## src/rtl/mux_nto1_seq.sv

```systemverilog
// rtl/mux_nto1_seq.sv - registered N:1 word mux with direct and scan readout over a valid/ready handshake
module mux_nto1_seq #(
    parameter int WIDTH  = 8,
    parameter int NUM_IN = 16,
    parameter int SEL_W  = $clog2(NUM_IN)
) (
    input  logic                    clk,
    input  logic                    reset_n,
    input  logic [NUM_IN*WIDTH-1:0] data_in,
    input  logic                    mode,
    input  logic [SEL_W-1:0]        sel,
    input  logic                    req,
    output logic [WIDTH-1:0]        out_data,
    output logic [SEL_W-1:0]        out_idx,
    output logic                    out_valid,
    input  logic                    out_ready,
    output logic                    err,
    output logic                    busy,
    output logic                    done
);

    typedef enum logic [1:0] {
        IDLE   = 2'd0,
        DIRECT = 2'd1,
        SCAN   = 2'd2
    } state_t;

    // Extended by one bit so the range check stays meaningful when NUM_IN is a power of 2.
    localparam logic [SEL_W:0] NUM_IN_EXT = (SEL_W + 1)'(NUM_IN);
    localparam logic [SEL_W-1:0] LAST_IDX = SEL_W'(NUM_IN - 1);

    state_t             state_q, state_d;
    logic [WIDTH-1:0]   out_data_q, out_data_d;
    logic [SEL_W-1:0]   out_idx_q, out_idx_d;
    logic               out_valid_q, out_valid_d;
    logic               err_q, err_d;
    logic               done_q, done_d;

    logic               handshake;
    logic               sel_ok;
    logic [SEL_W-1:0]   idx_next;

    // Word lookup guarded against indices past NUM_IN; those read as zero.
    function automatic logic [WIDTH-1:0] pick(input logic [NUM_IN*WIDTH-1:0] d,
                                              input logic [SEL_W-1:0]        idx);
        logic [WIDTH-1:0] w;
        w = '0;
        for (int i = 0; i < NUM_IN; i++) begin
            if (idx == SEL_W'(i)) begin
                w = d[i*WIDTH +: WIDTH];
            end
        end
        return w;
    endfunction

    assign handshake = out_valid_q & out_ready;
    assign sel_ok    = ({1'b0, sel} < NUM_IN_EXT);
    assign idx_next  = out_idx_q + SEL_W'(1);

    // Next-state and output-register computation; everything holds unless a request or handshake moves it.
    always_comb begin
        state_d     = state_q;
        out_data_d  = out_data_q;
        out_idx_d   = out_idx_q;
        out_valid_d = out_valid_q;
        err_d       = err_q;
        done_d      = 1'b0;
        case (state_q)
            IDLE: begin
                if (req) begin
                    out_valid_d = 1'b1;
                    if (mode) begin
                        out_idx_d  = '0;
                        out_data_d = pick(data_in, '0);
                        err_d      = 1'b0;
                        state_d    = SCAN;
                    end else begin
                        out_idx_d  = sel;
                        out_data_d = sel_ok ? pick(data_in, sel) : '0;
                        err_d      = ~sel_ok;
                        state_d    = DIRECT;
                    end
                end
            end
            DIRECT: begin
                if (handshake) begin
                    out_valid_d = 1'b0;
                    done_d      = 1'b1;
                    state_d     = IDLE;
                end
            end
            SCAN: begin
                if (handshake) begin
                    if (out_idx_q == LAST_IDX) begin
                        out_valid_d = 1'b0;
                        done_d      = 1'b1;
                        state_d     = IDLE;
                    end else begin
                        out_idx_d  = idx_next;
                        out_data_d = pick(data_in, idx_next);
                    end
                end
            end
            default: begin
                state_d     = IDLE;
                out_valid_d = 1'b0;
            end
        endcase
    end

    // State and output registers; reset drops any in-flight word without a done pulse.
    always_ff @(posedge clk or negedge reset_n) begin
        if (!reset_n) begin
            state_q     <= IDLE;
            out_data_q  <= '0;
            out_idx_q   <= '0;
            out_valid_q <= 1'b0;
            err_q       <= 1'b0;
            done_q      <= 1'b0;
        end else begin
            state_q     <= state_d;
            out_data_q  <= out_data_d;
            out_idx_q   <= out_idx_d;
            out_valid_q <= out_valid_d;
            err_q       <= err_d;
            done_q      <= done_d;
        end
    end

    assign out_data  = out_data_q;
    assign out_idx   = out_idx_q;
    assign out_valid = out_valid_q;
    assign err       = err_q;
    assign done      = done_q;
    assign busy      = (state_q != IDLE);

endmodule

```

## config.mk

```make
export PLATFORM = ihp-sg13g2
export DESIGN_NAME = mux_nto1_seq
export DESIGN_NICKNAME = d
export VERILOG_FILES = /design/src/rtl/mux_nto1_seq.sv
export SDC_FILE = /design/constraint.sdc
export NUM_CORES = 1
export LEC_CHECK = 0
export ABC_AREA = 1
export BUFFER_PORTS_ARGS = -buffer_cell sg13g2_buf_4
export CAP_MARGIN = 20
export CORE_UTILIZATION = 40
export CTS_CLUSTER_SIZE = 8
export DETAILED_ROUTE_END_ITERATION = 7
export PLACE_DENSITY = 0.66
export SLEW_MARGIN = 20
export SYNTH_ARGS = -nofsm -noshare
export SYNTH_HDL_FRONTEND = slang
export SYNTH_SLANG_ARGS = --single-unit
```

## constraint.sdc

```tcl
create_clock -name clk -period 2.27 [get_ports clk]
set_input_delay 0.5675 -clock clk [delete_from_list [all_inputs] [get_ports clk]]
set_output_delay 0.5675 -clock clk [all_outputs]
set_load 0.1 [all_outputs]
```

Word-level counts from Yosys, hierarchy flattened:

Index checks and enable logic that the tools add are counted.

* equality and inequality tests: 38
* muxes and demuxes: 57
* reduce and logical (&&, ||, !) cells: 7
* bitwise logic cells: 1
* add/sub/neg operators: 1

Operators by type and width (number)
* two-way mux 8 bit: 36
* == test 4 bit, second input constant: 17
* == test 4 x 3 -> 1 bit, second input constant: 8
* == test 4 x 2 -> 1 bit, second input constant: 4
* two-way mux 4 bit: 4
* one-hot mux 8 bit (2 select lines): 1
* two-way mux 2 bit: 5
* != test 2 bit, second input constant: 5
* == test 4 x 1 -> 1 bit, second input constant: 2
* zero test 4 bit: 2
* one-hot mux 4 bit (2 select lines): 1
* AND reduction 4 bit: 2
* two-way mux 1 bit: 7
* one-hot mux 2 bit (3 select lines): 1
* adder 4 x 1 -> 4 bit, second input constant: 1
* nonzero test 2 bit: 2
* one-hot mux 1 bit (3 select lines): 1
* == test 2 x 1 -> 1 bit, second input constant: 1
* == test 2 bit, second input constant: 1
* zero test 2 bit: 1
* one-hot mux 1 bit (2 select lines): 1
* bitwise AND 1 bit: 1

* logic and storage cells: 109
* input bits: 137
* output and inout bits: 16
* flip-flop bits (word level): 16

Logic depth before layout (Yosys ltp):

Gate-level depths: netlist of the first run.

* word-level depth: 21
* gate-level depth with buffers: 14
* mapped depth without buffers: 12

Least setup slack after synthesis of the first run:

Ideal clock, no wire load.

* path type: register to register
* start: reg out_idx_q[1] (netlist: out_idx[1])
* end: reg out_idx_q[1] (netlist: out_idx[1])
* setup time: 0.123 ns
* stages on the path, launching flop included: 12
* slack: 0.741 ns
* clock period less this slack: 1.529 ns
* path buffers: 3
* arrival: 1.406 ns
* data required time: 2.147 ns
* cell sequence: dfrbpq_1 buf_16 nand2_2 nor2_2 nand2_2 inv_2 nand2_2 and2_1 buf_8 buf_16 o21ai_1 o21ai_1

* cells in the longest elaborated chain, start to end: 4

Ends and longest elaborated chain
* from (decl): line 34 `logic [SEL_W-1:0] out_idx_q, out_idx_d;`
* from (signal assigned): line 123 `out_idx_q <= out_idx_d;`
* adder 4 x 1 -> 4 bit: line 58 `assign idx_next = out_idx_q + SEL_W'(1);`
* two-way mux 4 bit: line 94 `if (out_idx_q == LAST_IDX) begin`
* two-way mux 4 bit: line 93 `if (handshake) begin`
* one-hot mux 4 bit (2 select lines): line 68 `case (state_q)`

Several ways; a longest one is shown, not always the timed one. The select of a mux whose other input is x is not followed.
A chain may end at the register's enable or synchronous reset.

Final worst setup path of the first run:

* start: reg out_idx_q[3] (netlist: out_idx[3])
* end: reg out_data_q[0] (netlist: out_data[0])

* cells in the longest elaborated chain, start to end: 21

Ends and longest elaborated chain
* adder 4 x 1 -> 4 bit: line 58
* zero test 4 bit: line 49 `if (idx == SEL_W'(i)) begin`
* two-way mux 8 bit (16 in series): line 49
* two-way mux 8 bit: line 94
* two-way mux 8 bit: line 93
* one-hot mux 8 bit (2 select lines): line 68
* to (signal assigned): line 122 `out_data_q <= out_data_d;`
* to (decl): line 33 `logic [WIDTH-1:0] out_data_q, out_data_d;`

Several ways; a longest one is shown, not always the timed one. The select of a mux whose other input is x is not followed.

==> results of run 1 <==
[cell usage in the layout, fill, tap and decap left out, types with 14 or more instances in the layout]
| master | Yosys | routed |
|---|---|---|
| nand2_1 | 206 | 206 |
| buf_4 | 1 | 156 |
| nand3_1 | 97 | 97 |
| nor2_1 | 84 | 84 |
| inv_1 | 53 | 53 |
| buf_1 | 6 | 33 |
| nor2b_1 | 30 | 30 |
| nor3_1 | 24 | 24 |
| o21ai_1 | 19 | 19 |
| a21oi_1 | 16 | 16 |
| nand4_1 | 16 | 16 |
| dfrbpq_1 | 16 | 16 |
| a22oi_1 | 14 | 14 |
[layout make-up]
class	instances	area (sq um)	share of cell area, %
Multi-Input combinational cell	534	4460	54.9
Timing Repair Buffer	185	2440	30.1
Sequential cell	16	784	9.66
Inverter	62	357	4.40
Clock buffer	5	72.6	0.894
Tie cell	1	7.26	0.0894
[sequential cells by signal (all words and copies together) (netlist names)]
name,flops
done,1
out_data,8
out_idx,4
out_valid,1
state_q,2
[path summary, 6_finish.rpt]
kind,end,depth (start not counted)
max in group asynchronous,out_data[3],2
min in group asynchronous,done,1
worst max register to register,out_data[0],9
worst min register to register,out_data[6],2
worst max-delay path,out_data[0],9
worst min-delay path,out_data[6],2
[power groups by stage]
stage,clock network (mW),logic [mW],registers (mW)
2_1_floorplan,0,0.804,0.991
3_3_place_gp,0,1.66,0.642
3_5_place_dp,0,1.67,0.643
4_1_cts,0.163,1.67,0.640
5_1_grt,0.176,1.81,0.654
6_report,0.163,1.71,0.637
[stage by stage]
step,worst slack [ns],cell area (sq um)
after floorplan,0.741,5950
after global placement,0.417,8050
after detailed placement,0.421,8050
after CTS,0.498,8120
after global routing,0.321,8120
final,0.428,8120
[per-layer routing]
metal   GRT usage (%)  part of all wire [%]
Metal2           31.1                    42
Metal5              0                  0.23
Metal3           25.1                    50
Metal4          0.501                   7.8
[logic make-up (layout without fill, tap and decap cells)]
group | after synthesis | in the layout
other | 1 | 1
DFF | 16 | 16
AOI/OAI and AO/OA | 50 | 50
and+or+nand+nor | 483 | 483
buffers and inverters | 85 | 252
xor gates and xnor gates | 1 | 1
[synthesized netlist by cell type]
cell / count / area (sq um)
a21o_1: 1 / 12.7
a21oi_1: 16 / 145
a22oi_1: 14 / 152
and2_1: 2 / 18.1
and3_1: 1 / 12.7
buf_1: 6 / 43.5
buf_16: 3 / 136
buf_2: 11 / 99.8
buf_4: 1 / 14.5
buf_8: 2 / 47.2
dfrbpq_1: 16 / 784
inv_1: 53 / 288
inv_2: 8 / 58.1
inv_4: 1 / 10.9
nand2_1: 206 / 1500
nand2_2: 6 / 65.3
nand2b_1: 2 / 18.1
nand3_1: 97 / 880
nand4_1: 16 / 174
nor2_1: 84 / 610
nor2_2: 9 / 98.0
nor2b_1: 30 / 272
nor3_1: 24 / 218
nor3_2: 2 / 32.7
nor4_1: 2 / 21.8
nor4_2: 2 / 43.5
o21ai_1: 19 / 172
tielo: 1 / 7.26
xnor2_1: 1 / 14.5
[worst max-delay path, cell delays in order (launching register included)]
cell and delay, ns:
dfrbpq_1 0.27, buf_1 0.21, nand4_1 0.45, inv_1 0.38, nand2_1 0.10, nand4_1 0.07
nor2_1 0.04, nand2_1 0.06, nand3_1 0.10, nand2_1 0.05
==> results.sh, run 1 <==
export IMPL_status="finished clean"
export IMPL_viasPerCell=6.34
export IMPL_metal2Wirelength_microns=11000
export IMPL_synth_xor_xnor_area_share_pct=0.244
export IMPL_yosys_mux_area_fraction_pct=0
export IMPL_die_x_microns=157
export IMPL_diodes=0
export IMPL_switchingPower_mw=1.34
export IMPL_antenna_found_initial=0
export IMPL_dieArea_sq_um=24600
export IMPL_post_dp_hpwl_microns=21500
export IMPL_yosys_warnings=1
export IMPL_grt_setup_unrepaired="no"
export IMPL_synth_compound_area_share_pct=8.11
export IMPL_cp_startpoint="out_idx[3]"
export IMPL_ctsResizeCount=0
export IMPL_taps=0
export IMPL_layout_min_cycle_time_ns=1.84
export IMPL_ctsHtreeMaxLevel=2
export IMPL_fin_cells=803
export IMPL_p_clk_share_pct=6.5
export IMPL_post_cts_setup_buffers=0
export IMPL_wl_metal4_microns=2050
export IMPL_metal3_length_microns=13000
export IMPL_numPortBuffers=151
export IMPL_final_net_count=942
export IMPL_core_sq_um=14200
export IMPL_postCtsHoldBufs=0
export IMPL_yosys_register_bits=16
export IMPL_period_share_pct=81.1
export IMPL_fin_util_pct=57.0
export IMPL_maxSlewViolCount=0
export IMPL_p_total_mw=2.51
export IMPL_grt_pass1_wl_microns=37000
export IMPL_synth_fp_nets=773
export IMPL_grt_max_degree=9
export IMPL_cts_root_buf="buf_4"
export IMPL_avgSynthCellArea_sq_um=9.35
export IMPL_cp_start_kind="flip-flop"
export IMPL_fillCellCount=879
export IMPL_wl_per_cell_microns=32.5
export IMPL_firstDrtPassIters=4
export IMPL_initial_core_util_pct=41.8
export IMPL_synth_comb_area_leader="simple AND/OR/NAND/NOR gates"
export IMPL_finalHoldViolCount=0
export IMPL_holdCritStartpoint="out_data[6]"
export IMPL_synth_distinct_cells=29
export IMPL_numCtsBuffers=5
export IMPL_r2r_slack_ns=0.43
export IMPL_place_gp_congestion=0.614
export IMPL_max_freq_ghz=0.543
export IMPL_drive_above_1_share_pct=23.0
export IMPL_overflow=0
export IMPL_drtIter0Drc=507
export IMPL_ir_drop_mv=21.7
export IMPL_setup_tns_ns=0
export IMPL_grt_pass1_vias=4938
export IMPL_worst_slew_pin_slew_ns=0.635
export IMPL_rows=31
export IMPL_combPwrFrac_pct=68.1
export IMPL_critPathRequiredTime_ns=2.34
export IMPL_worstPathArrival_ns=1.91
export IMPL_drtAntennaViolNets=0
export IMPL_drt_total_wl_microns=26100
export IMPL_worst_setup_path_end_kind="flip-flop"
export IMPL_clkTransAtPathRegs_ns=0.04
export IMPL_synth_cell_area_sq_um=5950
export IMPL_setup_viol=0
export IMPL_drv_fanout=0
export IMPL_cts_sinks=16
export IMPL_num_io_pins=153
export IMPL_max_slew_margin_rel_pct=74.7
export IMPL_r2r_start="out_idx[3]"
export IMPL_drc_errors=0
export IMPL_die_y_microns=157
export IMPL_hold_path_class="reg -> reg"
export IMPL_sw_frac_of_total_pct=53.4
export IMPL_placed_cells=798
export IMPL_synthSimpleGateAreaFrac_pct=66.6
export IMPL_area_growth_pct=36.5
export IMPL_vias=5091
export IMPL_power_leakage_nw=427
export IMPL_fin_skew_ns=0.0111
export IMPL_pwr_share_seq_pct=25.4
export IMPL_synth_cells=636
export IMPL_cp_max_fo=7
export IMPL_yosysSeqAreaShare_pct=13.2
export IMPL_clockBufferDepth=2
export IMPL_insertion_delay_ns=0.19
export IMPL_p_per_area_nw_per_um2=309
export IMPL_p_int_mw=1.17
export IMPL_worstSetupPathType="reg -> reg"
export IMPL_cts_tree="built"
export IMPL_track_usage_pct=14.0
export IMPL_max_cap_violations=0
export IMPL_whs_ns=0.298
Note: power is estimated with default switching activity, not from simulation.
==> run 2: changes to the inputs <==
PLACE_DENSITY = 0.68   (was 0.66)
clock period = 1.5 ns   (was 2.27 ns; I/O delays follow)
==> run 2 against run 1 <==
Sequential share of layout area decreased by 0.48 points. Fmax increased by 30%. Cell count increased by 5.9%. Critical endpoint is now out_data[3]. Combinational power up 53%. Power grew 54%. Critical path depth stayed put. Sequential power grew 53%. Clock skew down 0.0026 ns. Utilization up 3.4 points. Critical path type unchanged. Sequential cell count unchanged. Largest power group unchanged.
==> results.sh, run 2 (synthesized netlist as in run 1, its figures left out) <==
export IMPL_status="finished clean"
export IMPL_layout_min_cycle_time_ns=1.42
export IMPL_max_slew_margin_rel_pct=83.4
export IMPL_overflow=0
export IMPL_grt_pass1_vias=5179
export IMPL_finalHoldViolCount=0
export IMPL_worst_setup_path_end_kind="flip-flop"
export IMPL_largest_reg_flops=8
export IMPL_grt_pass1_wl_microns=37200
export IMPL_drive_above_1_share_pct=24.9
export IMPL_cp_slowest_cell="nor3_2"
export IMPL_area_growth_pct=44.6
export IMPL_wl_per_cell_microns=30.2
export IMPL_die_y_microns=157
export IMPL_clockBufferDepth=2
export IMPL_cp_start_kind="flip-flop"
export IMPL_post_dp_hpwl_microns=21800
export IMPL_initial_core_util_pct=41.8
export IMPL_clkTransAtPathRegs_ns=0.05
export IMPL_cp_slowest_stage_delay_ns=0.34
export IMPL_critPathRequiredTime_ns=1.58
export IMPL_numCtsBuffers=5
export IMPL_insertion_delay_ns=0.19
export IMPL_power_leakage_nw=398
export IMPL_cts_root_buf="buf_4"
export IMPL_reg2regPathDepth=9
export IMPL_antenna_found_initial=0
export IMPL_drtAntennaViolNets=0
export IMPL_ir_drop_mv=12.9
export IMPL_grt_max_degree=9
export IMPL_worstSetupPathType="reg -> reg"
export IMPL_maxSlewViolCount=0
export IMPL_p_per_area_nw_per_um2=449
export IMPL_track_usage_pct=13.8
export IMPL_worst_slew_pin_slew_ns=0.416
export IMPL_crit_chain="nand2_2 -> buf_1 -> nor3_2 -> a22oi_1 -> nand2_1 -> nor2_1 -> nand2_1 -> nand3_1 -> nand2_1"
export IMPL_numPortBuffers=151
export IMPL_hold_path_class="reg -> reg"
export IMPL_die_x_microns=157
export IMPL_firstDrtPassIters=6
export IMPL_setup_viol=0
export IMPL_taps=0
export IMPL_layout_common_cells="206 x nand2_1, 157 x buf_4, 97 x nand3_1"
export IMPL_fillCellCount=888
export IMPL_diodes=0
export IMPL_viasPerCell=6.15
export IMPL_drt_total_wl_microns=25700
export IMPL_core_sq_um=14200
export IMPL_whs_ns=0.295
export IMPL_drv_fanout=0
export IMPL_cts_sinks=16
export IMPL_cts_tree="built"
export IMPL_rows=31
export IMPL_num_io_pins=153
export IMPL_cp_max_fo=8
export IMPL_design_area_sq_um=8600
export IMPL_whs_path_depth=2
export IMPL_dieArea_sq_um=24600
export IMPL_layout_commonest_cell="nand2_1"
export IMPL_final_net_count=986
export IMPL_setup_tns_ns=0
export IMPL_worstPathArrival_ns=1.49
export IMPL_place_gp_congestion=0.636
export IMPL_fin_util_pct=60.4
export IMPL_max_freq_ghz=0.705
export IMPL_postPlaceCellArea_sq_um=8480
export IMPL_grt_setup_unrepaired="no"
export IMPL_vias=5225
export IMPL_crit_path_frequent_cell="nand2_1"
export IMPL_fin_skew_ns=0.00842
export IMPL_ctsHtreeMaxLevel=2
export IMPL_max_cap_violations=0
export IMPL_drtIter0Drc=486
export IMPL_drc_errors=0
export IMPL_period_share_pct=94.5
run 2: cell count changes in the layout (fill, tap and decap cells not counted), sizes merged:
| cell | previous run | this run |
|---|---|---|
| buf | 190 | 237 |
run 2: critical path: cells and delay by family, from the launching register on:
family                 cells  cell delay (ns)
AOI/OAI and AO/OA          1             0.17
DFF                        1             0.24
buffers and inverters      1             0.11
and+or+nand+nor            7             0.78
run 2: power by group:
part / total [mW] / switching (mW) / internal (mW)
clock network: 0.266 / 0.120 / 0.145
logic: 2.62 / 1.78 / 0.847
registers: 0.975 / 0.116 / 0.859
total: 3.86 / 2.01 / 1.85
run 2: final timing paths:
kind / from / slack (ns) / endpoint
setup / recovery: out_idx[1] / 0.08 / out_data[3]
hold / removal: out_data[2] / 0.29 / out_data[2]
setup reg to reg: out_idx[1] / 0.08 / out_data[3]
hold reg to reg: out_data[2] / 0.29 / out_data[2]
max in group asynchronous: reset_n / 0.82 / out_data[5]
min in group asynchronous: reset_n / 0.37 / out_data[0]
run 2: repair_timing:
item	CTS	global route
resized for setup	0	5
hold buffers	0	0
setup buffers	0	2
endpoints found under the setup margin	0	7
run 2: routing by layer:
metal   routed length [microns]  vias to the layer above  global-route usage [%]  part of all wire, %
Metal1                        -                     2501                       -                    -
Metal2                    10500                     2352                    30.6                   41
Metal3                    12500                      355                    24.4                   49
Metal4                     2540                       17                   0.946                  9.9
Metal5                      131                        -                       0                 0.51
run 2: final cells by class:
type                    instances  area [sq um]  share of cell area (%)
flip-flops and latches         16           789                    9.18
tie cells                       1          7.26                  0.0844
multi-input cells             534          4460                    51.8
clock buffers                   8          94.3                    1.10
repair buffers                229          2890                    33.6
inverters                      62           367                    4.26
run 2: per-stage QoR:
step	worst slack [ns]	power, mW	std cells
floorplan	0.0709	2.72	636
global placement	-0.0618	3.54	840
detailed placement	-0.0730	3.55	840
CTS	0.0741	3.82	848
global route	0.00745	4.09	850
finish	0.0819	3.86	850
==> run 3: changes to the inputs <==
RECOVER_POWER = 100   (was not set)
==> run 3 against run 2 <==
Critical path depth did not move. Utilization fell by 0.80 points. Clock skew barely moved. Hold slack got worse by 0.0041 ns. Sequential cell count did not move. Setup slack improved by 0.012 ns. Combinational power fell by 5%. Power fell by 3.6%. Fmax rose by 0.83%. Sequential power fell by 0.9%.
==> results.sh, run 3 (synthesized netlist as in run 1, its figures left out) <==
export IMPL_status="finished clean"
export IMPL_ctsHtreeMaxLevel=2
export IMPL_fin_skew_ns=0.00871
export IMPL_layout_min_cycle_time_ns=1.41
export IMPL_wl_per_cell_microns=30.1
export IMPL_numPortBuffers=151
export IMPL_num_io_pins=153
export IMPL_firstDrtPassIters=5
export IMPL_period_share_pct=93.8
export IMPL_largest_reg_flops=8
export IMPL_viasPerCell=6.16
export IMPL_post_dp_hpwl_microns=21800
export IMPL_drc_errors=0
export IMPL_dieArea_sq_um=24600
export IMPL_numCtsBuffers=5
export IMPL_track_usage_pct=13.8
export IMPL_finalHoldViolCount=0
export IMPL_r2r_end="out_data[0]"
export IMPL_holdCritStartpoint="out_data[2]"
export IMPL_cts_root_buf="buf_4"
export IMPL_holdPathEnd="out_data[2]"
export IMPL_p_per_area_nw_per_um2=439
export IMPL_clockBufferDepth=2
export IMPL_layout_commonest_cell="nand2_1"
export IMPL_combPwrFrac_pct=67.0
export IMPL_vias=5238
export IMPL_maxSlewViolCount=0
export IMPL_critPathRequiredTime_ns=1.57
export IMPL_worst_setup_path_end_kind="flip-flop"
export IMPL_area_growth_pct=42.7
export IMPL_worstSetupPathType="reg -> reg"
export IMPL_setup_tns_ns=0
export IMPL_initial_core_util_pct=41.8
export IMPL_die_y_microns=157
export IMPL_pwr_share_seq_pct=25.9
export IMPL_switchingPower_mw=2.00
export IMPL_place_gp_congestion=0.636
export IMPL_cts_sinks=16
export IMPL_drive_above_1_share_pct=23.2
export IMPL_p_total_mw=3.73
export IMPL_max_freq_ghz=0.711
export IMPL_reg2regPathDepth=9
export IMPL_drtIter0Drc=496
export IMPL_cp_max_fo=7
export IMPL_drv_fanout=0
export IMPL_postCtsHoldBufs=0
export IMPL_cp_start_kind="flip-flop"
export IMPL_overflow=0
export IMPL_r2r_slack_ns=0.09
export IMPL_worstPathArrival_ns=1.48
export IMPL_max_cap_violations=0
export IMPL_setup_viol=0
export IMPL_core_sq_um=14200
export IMPL_whs_path_depth=2
export IMPL_grt_pass1_vias=5179
export IMPL_grt_setup_unrepaired="no"
export IMPL_diodes=0
export IMPL_taps=0
export IMPL_power_leakage_nw=401
export IMPL_fillCellCount=902
export IMPL_grt_pass1_wl_microns=37200
export IMPL_die_x_microns=157
export IMPL_sw_frac_of_total_pct=53.6
export IMPL_hold_path_class="reg -> reg"
export IMPL_r2r_start="out_idx[0]"
export IMPL_antenna_found_initial=0
export IMPL_drt_total_wl_microns=25600
export IMPL_ir_drop_mv=14.5
export IMPL_p_clk_share_pct=7.1
export IMPL_grt_max_degree=9
export IMPL_clkTransAtPathRegs_ns=0.04
export IMPL_rows=31
export IMPL_max_slew_margin_rel_pct=83.0
export IMPL_worst_slew_pin_slew_ns=0.427
export IMPL_p_int_mw=1.73
export IMPL_drtAntennaViolNets=0
export IMPL_cts_tree="built"
export IMPL_layout_common_cells="206 x nand2_1, 141 x buf_4, 97 x nand3_1"
export IMPL_final_net_count=986
export IMPL_insertion_delay_ns=0.19
-- run 3: layout make-up --
class	count	area (sq um)	share of cell area [%]
flip-flops and latches	16	789	9.30
repair buffers	229	2770	32.7
clock buffers	8	94.3	1.11
inverters	62	367	4.32
tie cells	1	7.26	0.0855
multi-input cells	534	4460	52.5
-- run 3: power groups by stage --
stage               Clock (mW)  Combinational, mW  Sequential, mW
floorplan                    0               1.21            1.51
global placement             0               2.55           0.983
detailed placement           0               2.57           0.981
CTS                      0.270               2.58           0.975
global route             0.288               2.69           0.983
finish                   0.265               2.50           0.966
-- run 3: layer usage --
metal,vias to the layer above,part of all wire (%),wire (microns),track usage (%)
Metal2,2368,41,10500,30.6
Metal3,356,49,12600,24.4
Metal1,2502,-,-,-
Metal4,12,9.6,2460,0.946
Metal5,-,0.36,92,0
-- run 3: worst max-delay path, stage by stage, from the launching register on --
cell      delay (ns)
dfrbpq_2        0.21
buf_1           0.16
nand4_1         0.19
inv_1           0.24
a21oi_1         0.12
nand2_1         0.06
nor2_1          0.05
nand2_1         0.07
nand3_1         0.14
nand2_1         0.05
-- run 3: worst max path at each step --
| stage | start | endpoint | slack, ns | cells after the start |
|---|---|---|---|---|
| 3_5_place_dp | sel[2] | out_data[6] | -0.07 | 12 |
| 3_3_place_gp | sel[2] | out_data[6] | -0.06 | 12 |
| 5_1_grt | out_idx[1] | out_data[0] | 0.01 | 11 |
| 6_report | out_idx[0] | out_data[0] | 0.09 | 9 |
| 2_1_floorplan | out_idx[3] | out_data[1] | 0.07 | 9 |
| 4_1_cts | out_idx[3] | out_data[0] | 0.07 | 9 |
-- run 3: through the flow --
stage	hold slack, ns	cell area (sq um)	cells	util, %	setup slack (ns)
after floorplan	0.287	5950	636	-	0.0709
after global placement	0.288	8480	840	59.6	-0.0618
after detailed placement	0.287	8480	840	59.6	-0.0730
after CTS	0.300	8580	848	60.3	0.0741
after global routing	0.315	8490	850	59.6	0.0106
final	0.291	8490	850	59.6	0.0936
-- run 3: what timing repair did --
action / 4_1_cts / 5_1_grt
endpoints found under the setup margin: 0 / 7
setup buffers: 0 / 2
resized for setup: 0 / 5
